## config.mk

```make
export PLATFORM = asap7
export DESIGN_NAME = lsq_issue_queue
export DESIGN_NICKNAME = d
export VERILOG_FILES = /design/src/rtl/lsq_issue_queue.sv
export SDC_FILE = /design/constraint.sdc
export NUM_CORES = 1
export LEC_CHECK = 0
export CORE_MARGIN = 1.2
export CORE_UTILIZATION = 40
export CORNER = BC
export DETAILED_ROUTE_END_ITERATION = 8
export DONT_BUFFER_PORTS = 1
export PLACE_DENSITY = 0.56
export SYNTH_ARGS = -nofsm -noshare
export SYNTH_HDL_FRONTEND = slang
export SYNTH_SLANG_ARGS = --single-unit
```

## constraint.sdc

```tcl
# times in ps, capacitances in fF
create_clock -name clk -period 480 [get_ports clk]
set_clock_uncertainty 20 [all_clocks]
set_input_delay 72 -clock clk [delete_from_list [all_inputs] [get_ports clk]]
set_output_delay 72 -clock clk [all_outputs]
set_load 5 [all_outputs]
```

## src/rtl/lsq_issue_queue.sv

```systemverilog
// In-order load/store issue queue feeding the L1 data cache request port.
// One op in flight at a time; load misses are retried after a fixed back-off.
module lsq_issue_queue #(
  parameter int DEPTH     = 8,
  parameter int TAG_W     = 6,
  parameter int MISS_WAIT = 4,
  parameter int MAX_RETRY = 3
) (
  input  logic             clk,
  input  logic             rstn,
  input  logic             flush,
  input  logic             enq_valid,
  output logic             enq_ready,
  input  logic             enq_is_store,
  input  logic             enq_size,
  input  logic [31:0]      enq_addr,
  input  logic [31:0]      enq_data,
  input  logic [31:0]      enq_pc,
  input  logic [TAG_W-1:0] enq_tag,
  output logic [31:0]      PC_out,
  output logic [31:0]      address_out,
  output logic [31:0]      data_sw,
  output logic             memRead,
  output logic             memWrite,
  output logic             storeSize,
  output logic             fromLSQ,
  input  logic [31:0]      lw_data,
  input  logic             cacheMiss,
  output logic             ld_done_valid,
  output logic [TAG_W-1:0] ld_done_tag,
  output logic [31:0]      ld_done_data,
  output logic             ld_done_miss,
  output logic             st_done_valid,
  output logic [TAG_W-1:0] st_done_tag,
  output logic [1:0]       dbg_state
);

  // Handshake: an op transfers on a rising edge where enq_valid && enq_ready;
  // enq_ready depends only on occupancy, flush and reset, never on enq_valid.

  localparam int PW = $clog2(DEPTH);
  localparam int CW = PW + 1;
  localparam int RW = $clog2(MAX_RETRY + 1);
  localparam int BW = $clog2(MISS_WAIT + 1);

  localparam logic [1:0] S_IDLE    = 2'd0;
  localparam logic [1:0] S_REQ     = 2'd1;
  localparam logic [1:0] S_RESP    = 2'd2;
  localparam logic [1:0] S_BACKOFF = 2'd3;

  localparam logic [CW-1:0] FULL       = CW'(DEPTH);
  localparam logic [RW-1:0] RETRY_LAST = RW'(MAX_RETRY - 1);
  localparam logic [BW-1:0] WAIT_INIT  = BW'(MISS_WAIT);

  logic             q_is_store [DEPTH];
  logic             q_size     [DEPTH];
  logic [31:0]      q_addr     [DEPTH];
  logic [31:0]      q_data     [DEPTH];
  logic [31:0]      q_pc       [DEPTH];
  logic [TAG_W-1:0] q_tag      [DEPTH];

  logic [PW-1:0] head, tail;
  logic [CW-1:0] count;
  logic [1:0]    state;
  logic [RW-1:0] retry_cnt;
  logic [BW-1:0] bo_cnt;

  logic push, pop, issue;
  logic h_is_store;

  assign enq_ready  = !rstn && !flush && (count != FULL);
  assign push       = enq_valid && enq_ready;
  assign h_is_store = q_is_store[head];
  assign dbg_state  = state;

  // A load pops on a hit or on its final allowed miss; a store always pops.
  assign pop   = !flush && (state == S_RESP) &&
                 (h_is_store || !cacheMiss || (retry_cnt == RETRY_LAST));
  assign issue = !flush && (((state == S_IDLE) && (count != '0)) ||
                            ((state == S_BACKOFF) && (bo_cnt == BW'(1))));

  always_ff @(posedge clk) begin
    if (push) begin
      q_is_store[tail] <= enq_is_store;
      q_size[tail]     <= enq_size;
      q_addr[tail]     <= enq_addr;
      q_data[tail]     <= enq_data;
      q_pc[tail]       <= enq_pc;
      q_tag[tail]      <= enq_tag;
    end
  end

  always_ff @(posedge clk or posedge rstn) begin
    if (rstn) begin
      head          <= '0;
      tail          <= '0;
      count         <= '0;
      state         <= S_IDLE;
      retry_cnt     <= '0;
      bo_cnt        <= '0;
      PC_out        <= '0;
      address_out   <= '0;
      data_sw       <= '0;
      memRead       <= 1'b0;
      memWrite      <= 1'b0;
      storeSize     <= 1'b0;
      fromLSQ       <= 1'b0;
      ld_done_valid <= 1'b0;
      ld_done_tag   <= '0;
      ld_done_data  <= '0;
      ld_done_miss  <= 1'b0;
      st_done_valid <= 1'b0;
      st_done_tag   <= '0;
    end else begin
      memRead       <= 1'b0;
      memWrite      <= 1'b0;
      ld_done_valid <= 1'b0;
      st_done_valid <= 1'b0;
      fromLSQ       <= flush;
      if (flush) begin
        head      <= '0;
        tail      <= '0;
        count     <= '0;
        state     <= S_IDLE;
        retry_cnt <= '0;
        bo_cnt    <= '0;
      end else begin
        if (push) tail <= tail + PW'(1);
        if (pop)  head <= head + PW'(1);
        count <= count + CW'(push) - CW'(pop);

        if (issue) begin
          memRead     <= !h_is_store;
          memWrite    <= h_is_store;
          address_out <= q_addr[head];
          data_sw     <= q_data[head];
          PC_out      <= q_pc[head];
          storeSize   <= q_size[head];
        end

        case (state)
          S_IDLE:  if (issue) state <= S_REQ;
          S_REQ:   state <= S_RESP;
          S_RESP: begin
            if (h_is_store) begin
              st_done_valid <= 1'b1;
              st_done_tag   <= q_tag[head];
              retry_cnt     <= '0;
              state         <= S_IDLE;
            end else if (!cacheMiss || (retry_cnt == RETRY_LAST)) begin
              ld_done_valid <= 1'b1;
              ld_done_tag   <= q_tag[head];
              ld_done_data  <= cacheMiss ? 32'd0 : lw_data;
              ld_done_miss  <= cacheMiss;
              retry_cnt     <= '0;
              state         <= S_IDLE;
            end else begin
              retry_cnt <= retry_cnt + RW'(1);
              bo_cnt    <= WAIT_INIT;
              state     <= S_BACKOFF;
            end
          end
          S_BACKOFF: begin
            if (issue) state <= S_REQ;
            else       bo_cnt <= bo_cnt - BW'(1);
          end
          default: state <= S_IDLE;
        endcase
      end
    end
  end

endmodule

```

After elaboration in Yosys (flattened, before gate mapping)
Memories as Yosys holds them, arrays and structs flattened. A register that Yosys moved wholly into a read port is not among the register bits.
Index checks and enable logic that the tools add are counted.
{"block": "totals", "ff_bits": 67, "ram_bits": 832, "input_bits": 141, "out_inout_bits": 150, "word_cells": 99, "mem_count": 6}
{"name": "q_addr", "words": 8, "word_bits": 32, "read_ports": 1, "rd_ports_with_merged_regs": 1, "write_ports": 1, "line": "57", "rtl": "logic [31:0] q_addr [DEPTH];"}
{"name": "q_data", "words": 8, "word_bits": 32, "read_ports": 1, "rd_ports_with_merged_regs": 1, "write_ports": 1, "line": "58", "rtl": "logic [31:0] q_data [DEPTH];"}
{"name": "q_pc", "words": 8, "word_bits": 32, "read_ports": 1, "rd_ports_with_merged_regs": 1, "write_ports": 1, "line": "59", "rtl": "logic [31:0] q_pc [DEPTH];"}
{"name": "q_tag", "words": 8, "word_bits": 6, "read_ports": 1, "rd_ports_with_merged_regs": 0, "write_ports": 1, "line": "60", "rtl": "logic [TAG_W-1:0] q_tag [DEPTH];"}
{"name": "q_is_store", "words": 8, "word_bits": 1, "read_ports": 1, "rd_ports_with_merged_regs": 0, "write_ports": 1, "line": "55", "rtl": "logic q_is_store [DEPTH];"}
{"name": "q_size", "words": 8, "word_bits": 1, "read_ports": 1, "rd_ports_with_merged_regs": 1, "write_ports": 1, "line": "56", "rtl": "logic q_size [DEPTH];"}
{"block": "op_classes", "n_addsub": 6, "eq_ne": 10, "mux": 33, "n_bitwise": 2, "reduce_logical": 27}
{"op": "two-way mux 32 bit", "n": 1}
{"op": "two-way mux 3 bit", "n": 8}
{"op": "two-way mux 2 bit", "n": 8}
{"op": "two-way mux 1 bit", "n": 13}
{"op": "!= test 3 bit (second input constant)", "n": 3}
{"op": "logical AND 1 bit", "n": 8}
{"op": "AND reduction 4 bit", "n": 2}
{"op": "adder 3 x 1 -> 3 bit (second input constant)", "n": 2}
{"op": "== test 2 bit (second input constant)", "n": 3}
{"op": "one-hot mux 2 bit (3 select lines)", "n": 1}
{"op": "one-hot mux 3 bit (2 select lines)", "n": 1}
{"op": "nonzero test 2 bit", "n": 3}
{"op": "adder 4 x 1 -> 4 bit", "n": 1}
{"op": "logical NOT 1 bit", "n": 4}
{"op": "logical OR 1 bit", "n": 4}
{"op": "two-way mux 4 bit", "n": 1}
{"op": "!= test 4 bit (second input constant)", "n": 1}
{"op": "nonzero test 4 bit", "n": 1}
{"op": "subtractor 4 x 1 -> 4 bit", "n": 1}
{"op": "== test 3 x 1 -> 1 bit (second input constant)", "n": 1}
{"op": "!= test 3 x 1 -> 1 bit (second input constant)", "n": 1}
{"op": "AND reduction 3 bit", "n": 1}
{"op": "nonzero test 3 bit", "n": 1}
{"op": "subtractor 3 x 1 -> 3 bit (second input constant)", "n": 1}
{"op": "6 further kinds", "n": 7}

Depth between registers and ports, before layout
Gate-level depths: netlist (run 1).
{"block": "logic_depth", "ltp_word": 7, "depth_mapped": 11, "depth_no_buf": 10}

Worst setup path after synthesis (run 1)
OpenSTA, ideal clock, no wires.
{"block": "synth_path", "kind": "input-to-reg", "from": "input port flush", "to": "register count[2]", "setup_ps": 14.6, "arrival_time_ps": 287.2, "t_required_ps": 445.4, "slack_ps": 158.1, "cell_stages": 10, "n_path_buf": 1, "path_cell_list": "BUFx2 -> INVx1 -> AND3x1 -> OA31x2 -> OR2x2 -> AOI21x1 -> FAx1 -> XNOR2x2 -> XNOR2x2 -> AND2x2"}
{"block": "synth_between", "elab_chain_cells": 7, "elab_cells_between_ends": 9, "cone_classes": "2 x add/sub; 1 x mux; 6 x reduce/logical"}
{"item": "start, declared", "line": "11", "rtl": "input logic flush,"}
{"item": "logical NOT 1 bit", "line": "71, 77"}
{"item": "logical AND 1 bit (2 in a row)", "line": "71", "rtl": "assign enq_ready = !rstn && !flush && (count != FULL);"}
{"item": "logical AND 1 bit", "line": "72", "rtl": "assign push = enq_valid && enq_ready;"}
{"item": "adder 4 x 1 -> 4 bit", "line": "130", "rtl": "count <= count + CW'(push) - CW'(pop);"}
{"item": "subtractor 4 x 1 -> 4 bit", "line": "130"}
{"item": "two-way mux 4 bit *", "line": "120", "rtl": "if (flush) begin"}
{"item": "end signal, assigned", "line": "130"}
{"item": "end, declared", "line": "63", "rtl": "logic [CW-1:0] count;"}
Every way passes the cells marked *; elsewhere a longest branch is shown, timed or not.
A chain may end at the register's enable or synchronous reset.

==> results.json, run 1 <==
{
  "hold_class": "in2reg",
  "diodes": 0,
  "power_frac_clock": 0.252,
  "syn2layout_area_growth_pct": 10.9,
  "drc": 0,
  "power_switching_share": 0.308,
  "p_int_w": 0.00675,
  "finalCriticalPeriod_ps": 370,
  "maxSlewViolCount": 5,
  "postCtsSetupBuffers": 0,
  "grt_pass1_vias": 40700,
  "cap_violations": 0,
  "h-tree-depth": 2,
  "worstSetupStartpoint": "head[1]",
  "synthCells": 5041,
  "place_inst": 5293,
  "dieArea_um2": 1840,
  "grt_max_degree": 123,
  "status": "finished with violations",
  "worstSetupPathType": "reg2reg",
  "final_nets": 5785,
  "r2r-start": "head[1]",
  "synthTopCellsByArea": "DFFHQNx1, AO21x1, DFFASRHQNx1",
  "yosysWarnings": 1,
  "pwr_density_cell_nw_per_um2": 13400,
  "start_util": 0.404,
  "drt_wl_total_um": 15800,
  "worstSetupEndpointType": "flip-flop",
  "vias_per_cell": 7.59,
  "drt-wirelength-per-cell_um": 2.60,
  "slew_headroom": -0.00334,
  "grtUsageTotal": 0.0996,
  "path_delay_family": "compound AO/OA/AOI/OAI gates",
  "syn-mean-instance-area_um2": 0.130,
  "grt_pass1_wl_um": 23500,
  "final_layout_size_suffix_gt1_frac": 0.294,
  "tns_ps": 0,
  "postCtsHoldBufs": 664,
  "pwr-share-comb": 0.301,
  "fmax_ghz": 2.70,
  "ant_nets": 0,
  "clk_pin_slew_ps": 16,
  "seq_power_share": 0.446,
  "hold_viol_final": 0,
  "cts_made_buffers": 54,
  "rows": 149,
  "leakage_nw": 478,
  "ys.flop_type": "DFFHQNx1",
  "netlist.area_leader.share": 0.369,
  "worst_pin_slew_ps": 321,
  "die_w_um": 42.9,
  "place_congestion": 0.545,
  "first_pass_iters": 4,
  "synth_top_area_cell": "DFFHQNx1",
  "cpPeakStageDelay_ps": 86,
  "cts_tree": "done",
  "final_area_um2": 728,
  "arrival_ps": 425,
  "worstSetupStartpointType": "flip-flop",
  "core_um2": 1630,
  "placed_area_um2": 655,
  "async_flop_share": 0.165,
  "die_h_um": 42.9,
  "rsz0062_at_grt": "no",
  "numPortBuffers": 0,
  "worst-path-max-fanout": 122,
  "hp-start": "enq_pc[23]",
  "via_count": 46000,
  "synth-seq-cells": 996,
  "yosysUniqueCellTypes": 37,
  "drtIter0Drc": 873,
  "cts_sinks": 996,
  "io_pins": 291,
  "clock_path_buffers": 3,
  "ir_drop_mv": 5.23,
  "dpl.hpwl_um": 8780,
  "synth_seq_area_share": 0.464,
  "cts_resized": 0,
  "crit_slowest_cell": "OA211x2",
  "violations": "max-slew violations",
  "timing.final.crit_share": 0.772,
  "grt.overflow.total": 0,
  "setup_viol": 0,
  "root_buffer": "BUFx8",
  "synth_area_um2": 657,
  "critPathRequiredTime_ps": 534,
  "insertion_delay_ps": 86,
  "p_switching_w": 0.00300,
  "cp_num_buf_inv": 1,
  "path_cells": "BUFx6f, OA211x2, OR3x1, OA21x2, AO21x1",
  "stdcell_count": 6062
}
logic make-up after synthesis:
logic type	Yosys count	synth area share
other	1	0.0000666
buffers and inverters	881	0.0807
adders and majority gates	1	0.000311
xor gates and xnor gates	5	0.00122
DFF	996	0.464
and+or+nand+nor	1523	0.206
AOI/OAI and AO/OA	1634	0.248
synthesized netlist by cell type, drive strengths merged (2+ instances only):
cell / instances
OR2: 105
AO31: 3
OA21: 319
AND4: 112
INV: 478
NOR2: 634
OR4: 5
AND2: 21
AOI21: 9
DFFASRHQN: 164
OAI21: 104
AO22: 34
AO21: 845
AND3: 11
OA211: 312
NAND2: 523
XNOR2: 5
DFFHQN: 832
OR3: 109
OA31: 2
AOI22: 3
BUF: 403
power by group through the flow:
stage | logic (W) | registers (W) | clock network [W]
2_1_floorplan | 0.00249 | 0.00440 | 0
3_3_place_gp | 0.00268 | 0.00446 | 0
3_5_place_dp | 0.00269 | 0.00446 | 0
4_1_cts | 0.00294 | 0.00436 | 0.00249
5_1_grt | 0.00308 | 0.00438 | 0.00258
6_report | 0.00294 | 0.00435 | 0.00246
placed cells by master, fill, tap and decap left out, drive strengths merged, types with 2 or more instances in the layout:
cell type | Yosys | layout
AOI22 | 3 | 3
OR3 | 109 | 109
CKINVDC | 0 | 2
NAND2 | 523 | 523
AO21 | 845 | 845
AND2 | 21 | 21
OA31 | 2 | 2
AOI21 | 9 | 9
AO22 | 34 | 34
OA21 | 319 | 319
AND4 | 112 | 112
XNOR2 | 5 | 5
DFFHQN | 832 | 832
INV | 478 | 491
DFFASRHQN | 164 | 164
AO31 | 3 | 3
BUF | 403 | 873
NOR2 | 634 | 634
OR2 | 105 | 105
AND3 | 11 | 11
OAI21 | 104 | 104
TIEHI | 1 | 164
OA211 | 312 | 312
OR4 | 5 | 5
state kept, by name, indices dropped and copies added, names as in the netlist, 32 cells and up:
name and cells:
q_addr 256, q_tag 48, address_out 32, q_pc 256, PC_out 32, ld_done_data 32
data_sw 32, q_data 256
final timing paths:
path / depth (start not counted) / slack [ps] / end
worst min register to register: 1 / 22 / ld_done_miss
worst max-delay path: 5 / 110 / address_out[24]
worst max register to register: 5 / 110 / address_out[24]
min in group asynchronous: 4 / 20 / PC_out[14]
max in group asynchronous: 5 / 338 / ld_done_data[6]
worst min-delay path: 3 / 8 / q_pc[0][23]
metal layers:
layer  share of wire  GRT usage  vias up  routed length, µm
M7           0.00025   0.000149        -                  4
M3              0.47      0.199     2154               7410
M2              0.44      0.258    25900               6980
M1                 -          -    17700                  -
M5             0.019     0.0138        4                302
M4             0.069     0.0132      284               1090
M6           0.00019   0.000200        4                  3
metrics by stage:
step           power [W]  utilization  hold slack [ps]  setup slack (ps)
2_1_floorplan    0.00689            -             18.2              79.8
3_3_place_gp     0.00714        0.403             20.3               132
3_5_place_dp     0.00714        0.403             21.0               123
4_1_cts          0.00979        0.447          0.00670               129
5_1_grt           0.0100        0.447             1.03               107
6_report         0.00975        0.447             7.54               110
worst min-delay path, stage by stage:
cell and delay (ps):
BUFx2 12, BUFx2 19, AO21x1 18
area by class of cell:
cell class	instances	area, µm²
clock buffer	87	21.8
multi-input combinational	3163	299
sequential	996	305
fill	8121	899
inverter	478	21.0
tap	373	10.9
timing repair buffer	786	61.4
tie	164	7.17
clock inverter	15	1.85
No activity file was read; power rests on OpenSTA's default activity.
==> run 2: changes to the inputs <==
- ABC_AREA: unset -> 1
- PLACE_DENSITY: 0.56 -> 0.58
- clock period: 480 -> 310 ps (I/O delays scaled with it)
==> run 2 against run 1 <==
The flow now finishes without violations. First-iteration DRC count grew 2.2%. Routed wire length shrank 4.5%. Worst hold slack gained 3.3 ps. Final area up 0.65%. Area after synthesis is 4.1% lower. Final cell count increased by 0.16%. Combinational power is 75% higher. Register-to-register slack worse by 100 ps. Utilization is 2.2 points higher. Setup slack worse by 100 ps. Die area is 3.9% lower. Critical endpoint is now PC_out[15]. Largest cell class unchanged.
==> results.json, run 2 <==
{
  "tns_ps": 0,
  "rr_endpoint": "PC_out[15]",
  "leakage_nw": 487,
  "cap_violations": 0,
  "r2r-start": "head[0]",
  "async_flop_share": 0.165,
  "drc": 0,
  "worstSetupEndpointType": "flip-flop",
  "yosysUniqueCellTypes": 37,
  "syn2layout_area_growth_pct": 16.3,
  "arrival_ps": 347,
  "grt.overflow.total": 0,
  "diodes": 0,
  "start_util": 0.403,
  "die_h_um": 42.1,
  "mostFrequentLayoutCells": "BUFx2, DFFHQNx1, OA21x2, AO21x1, NAND2x1",
  "ant_nets": 0,
  "fmax_ghz": 3.28,
  "grt_max_degree": 116,
  "via_count": 44500,
  "hp-start": "enq_data[2]",
  "reg2regPathDepth": 5,
  "netlist.area_leader.share": 0.385,
  "slew_headroom": 0.297,
  "timing.final.crit_share": 0.983,
  "insertion_delay_ps": 88,
  "final_nets": 5803,
  "cts_tree": "done",
  "worstSetupStartpointType": "flip-flop",
  "synthTopCellsByArea": "DFFHQNx1, OA21x2, DFFASRHQNx1",
  "final_layout_size_suffix_gt1_frac": 0.373,
  "rsz0062_at_grt": "no",
  "synth_top_area_cell": "DFFHQNx1",
  "hold_class": "in2reg",
  "synthTopCellsByCount": "DFFHQNx1, OA21x2, AO21x1",
  "worst-path-max-fanout": 115,
  "setup_viol": 0,
  "pwr_density_cell_nw_per_um2": 21500,
  "rows": 146,
  "die_w_um": 42.1,
  "grt_pass1_wl_um": 22700,
  "nFillCells": 7796,
  "drtIter0Drc": 892,
  "syn-mean-instance-area_um2": 0.135,
  "clk_pin_slew_ps": 22,
  "io_pins": 291,
  "yosysWarnings": 1,
  "drt-wirelength-per-cell_um": 2.48,
  "dieArea_um2": 1770,
  "h-tree-depth": 2,
  "grtUsageTotal": 0.0999,
  "first_pass_iters": 4,
  "final_common_cell": "BUFx2",
  "ys.flop_type": "DFFHQNx1",
  "grt_pass1_vias": 40300,
  "synth_seq_area_share": 0.484,
  "final_util": 0.469,
  "status": "complete, no violations",
  "worstSetupPathType": "reg2reg",
  "worst_pin_slew_ps": 225,
  "core_um2": 1560,
  "synthCells": 4672,
  "synth-seq-cells": 996,
  "ir_drop_mv": 7.16,
  "reg2reg_slack_ps": 5,
  "numPortBuffers": 0,
  "vias_per_cell": 7.33,
  "root_buffer": "BUFx8",
  "cts_sinks": 996,
  "finalCriticalPeriod_ps": 305,
  "dpl.hpwl_um": 9110,
  "hold_viol_final": 0,
  "min_to": "q_data[1][2]",
  "maxSlewViolCount": 0,
  "reg_top3": "q_addr x256, q_data x256, q_pc x256",
  "clock_path_buffers": 3,
  "cts_made_buffers": 53,
  "synth_area_um2": 630,
  "yosysMostFrequentCell": "DFFHQNx1",
  "critPathRequiredTime_ps": 352,
  "whs_path_depth": 6,
  "place_congestion": 0.552,
  "drt_wl_total_um": 15100
}
## run 2: changes by cell type after synthesis, moves of 108 or more
cell / delta
AND4x1: -112
AO21x1: -231
AO221x1: +200
NOR2x1: -370
OA211x2: -312
OA21x2: +510
OR3x1: -108
## run 2: how the worst max path moves through the flow
stage	startpoint	endpoint	slack, ps	cells past startpoint
floorplan	head[0]	count[2]	15	15
global placement	head[0]	count[2]	12	13
detailed placement	head[0]	count[2]	16	13
CTS	head[0]	count[1]	9	13
global route	head[0]	count[1]	0.6	13
finish	head[0]	PC_out[15]	5	5
## run 2: cell type report
cell class / count / area (µm²) / area share
Tie cell: 164 / 7.17 / 0.00979
Sequential cell: 996 / 305 / 0.416
Tap cell: 366 / 10.7 / 0.0146
Multi-Input combinational cell: 2755 / 272 / 0.371
Clock inverter: 11 / 1.02 / 0.00139
Timing Repair Buffer: 1114 / 89.2 / 0.122
Inverter: 577 / 25.5 / 0.0348
Clock buffer: 89 / 22.4 / 0.0305
## run 2: cell families after synthesis
| kind of cell | count (synthesis) | share of synthesized area |
|---|---|---|
| adders and majority gates | 1 | 0.000324 |
| and+or+nand+nor | 922 | 0.130 |
| other | 1 | 0.0000694 |
| DFF | 996 | 0.484 |
| AOI/OAI and AO/OA | 1827 | 0.300 |
| buffers and inverters | 920 | 0.0844 |
| xor gates and xnor gates | 5 | 0.00127 |
## run 2: metrics by stage
stage / hold WS, ps / instance area [µm²] / cells / power, W / setup WS, ps
final: 10.9 / 733 / 6072 / 0.0158 / 5.12
after global routing: 3.16 / 733 / 6072 / 0.0162 / 0.575
after CTS: 0.0233 / 732 / 6070 / 0.0158 / 9.37
after detailed placement: 18.0 / 641 / 5038 / 0.0117 / 16.1
after global placement: 17.9 / 641 / 5038 / 0.0117 / 12.5
after floorplan: 16.5 / 637 / 4835 / 0.0111 / 15.4
## run 2: timing repair
action | 4_1_cts | 5_1_grt
setup buffers | 0 | 2
gates resized for setup | 0 | 3
endpoints found under the hold margin | 1017 | 0
setup endpoints to repair | 0 | 7
hold buffers | 932 | 0
## run 2: worst max-delay path, stage by stage (launching register included)
cell and delay (ps):
DFFASRHQNx1 68, INVx4 20, BUFx6f 36, AO21x1 44, AO221x1 26, OAI21x1 7
## run 2: power by group
part,leakage [nW],switching [W],internal [W]
Clock,22.6,0.00176,0.00203
Sequential,135,0.000615,0.00625
Combinational,329,0.00271,0.00242
Total,487,0.00509,0.0107
## run 2: per-layer routing
metal | wire length, µm | vias up | global-route usage
M6 | 0 | 0 | 0
M1 | - | 17200 | -
M2 | 6430 | 25000 | 0.253
M3 | 7200 | 2005 | 0.203
M4 | 1100 | 245 | 0.0153
M5 | 329 | 0 | 0.0145
M7 | 0 | - | 0
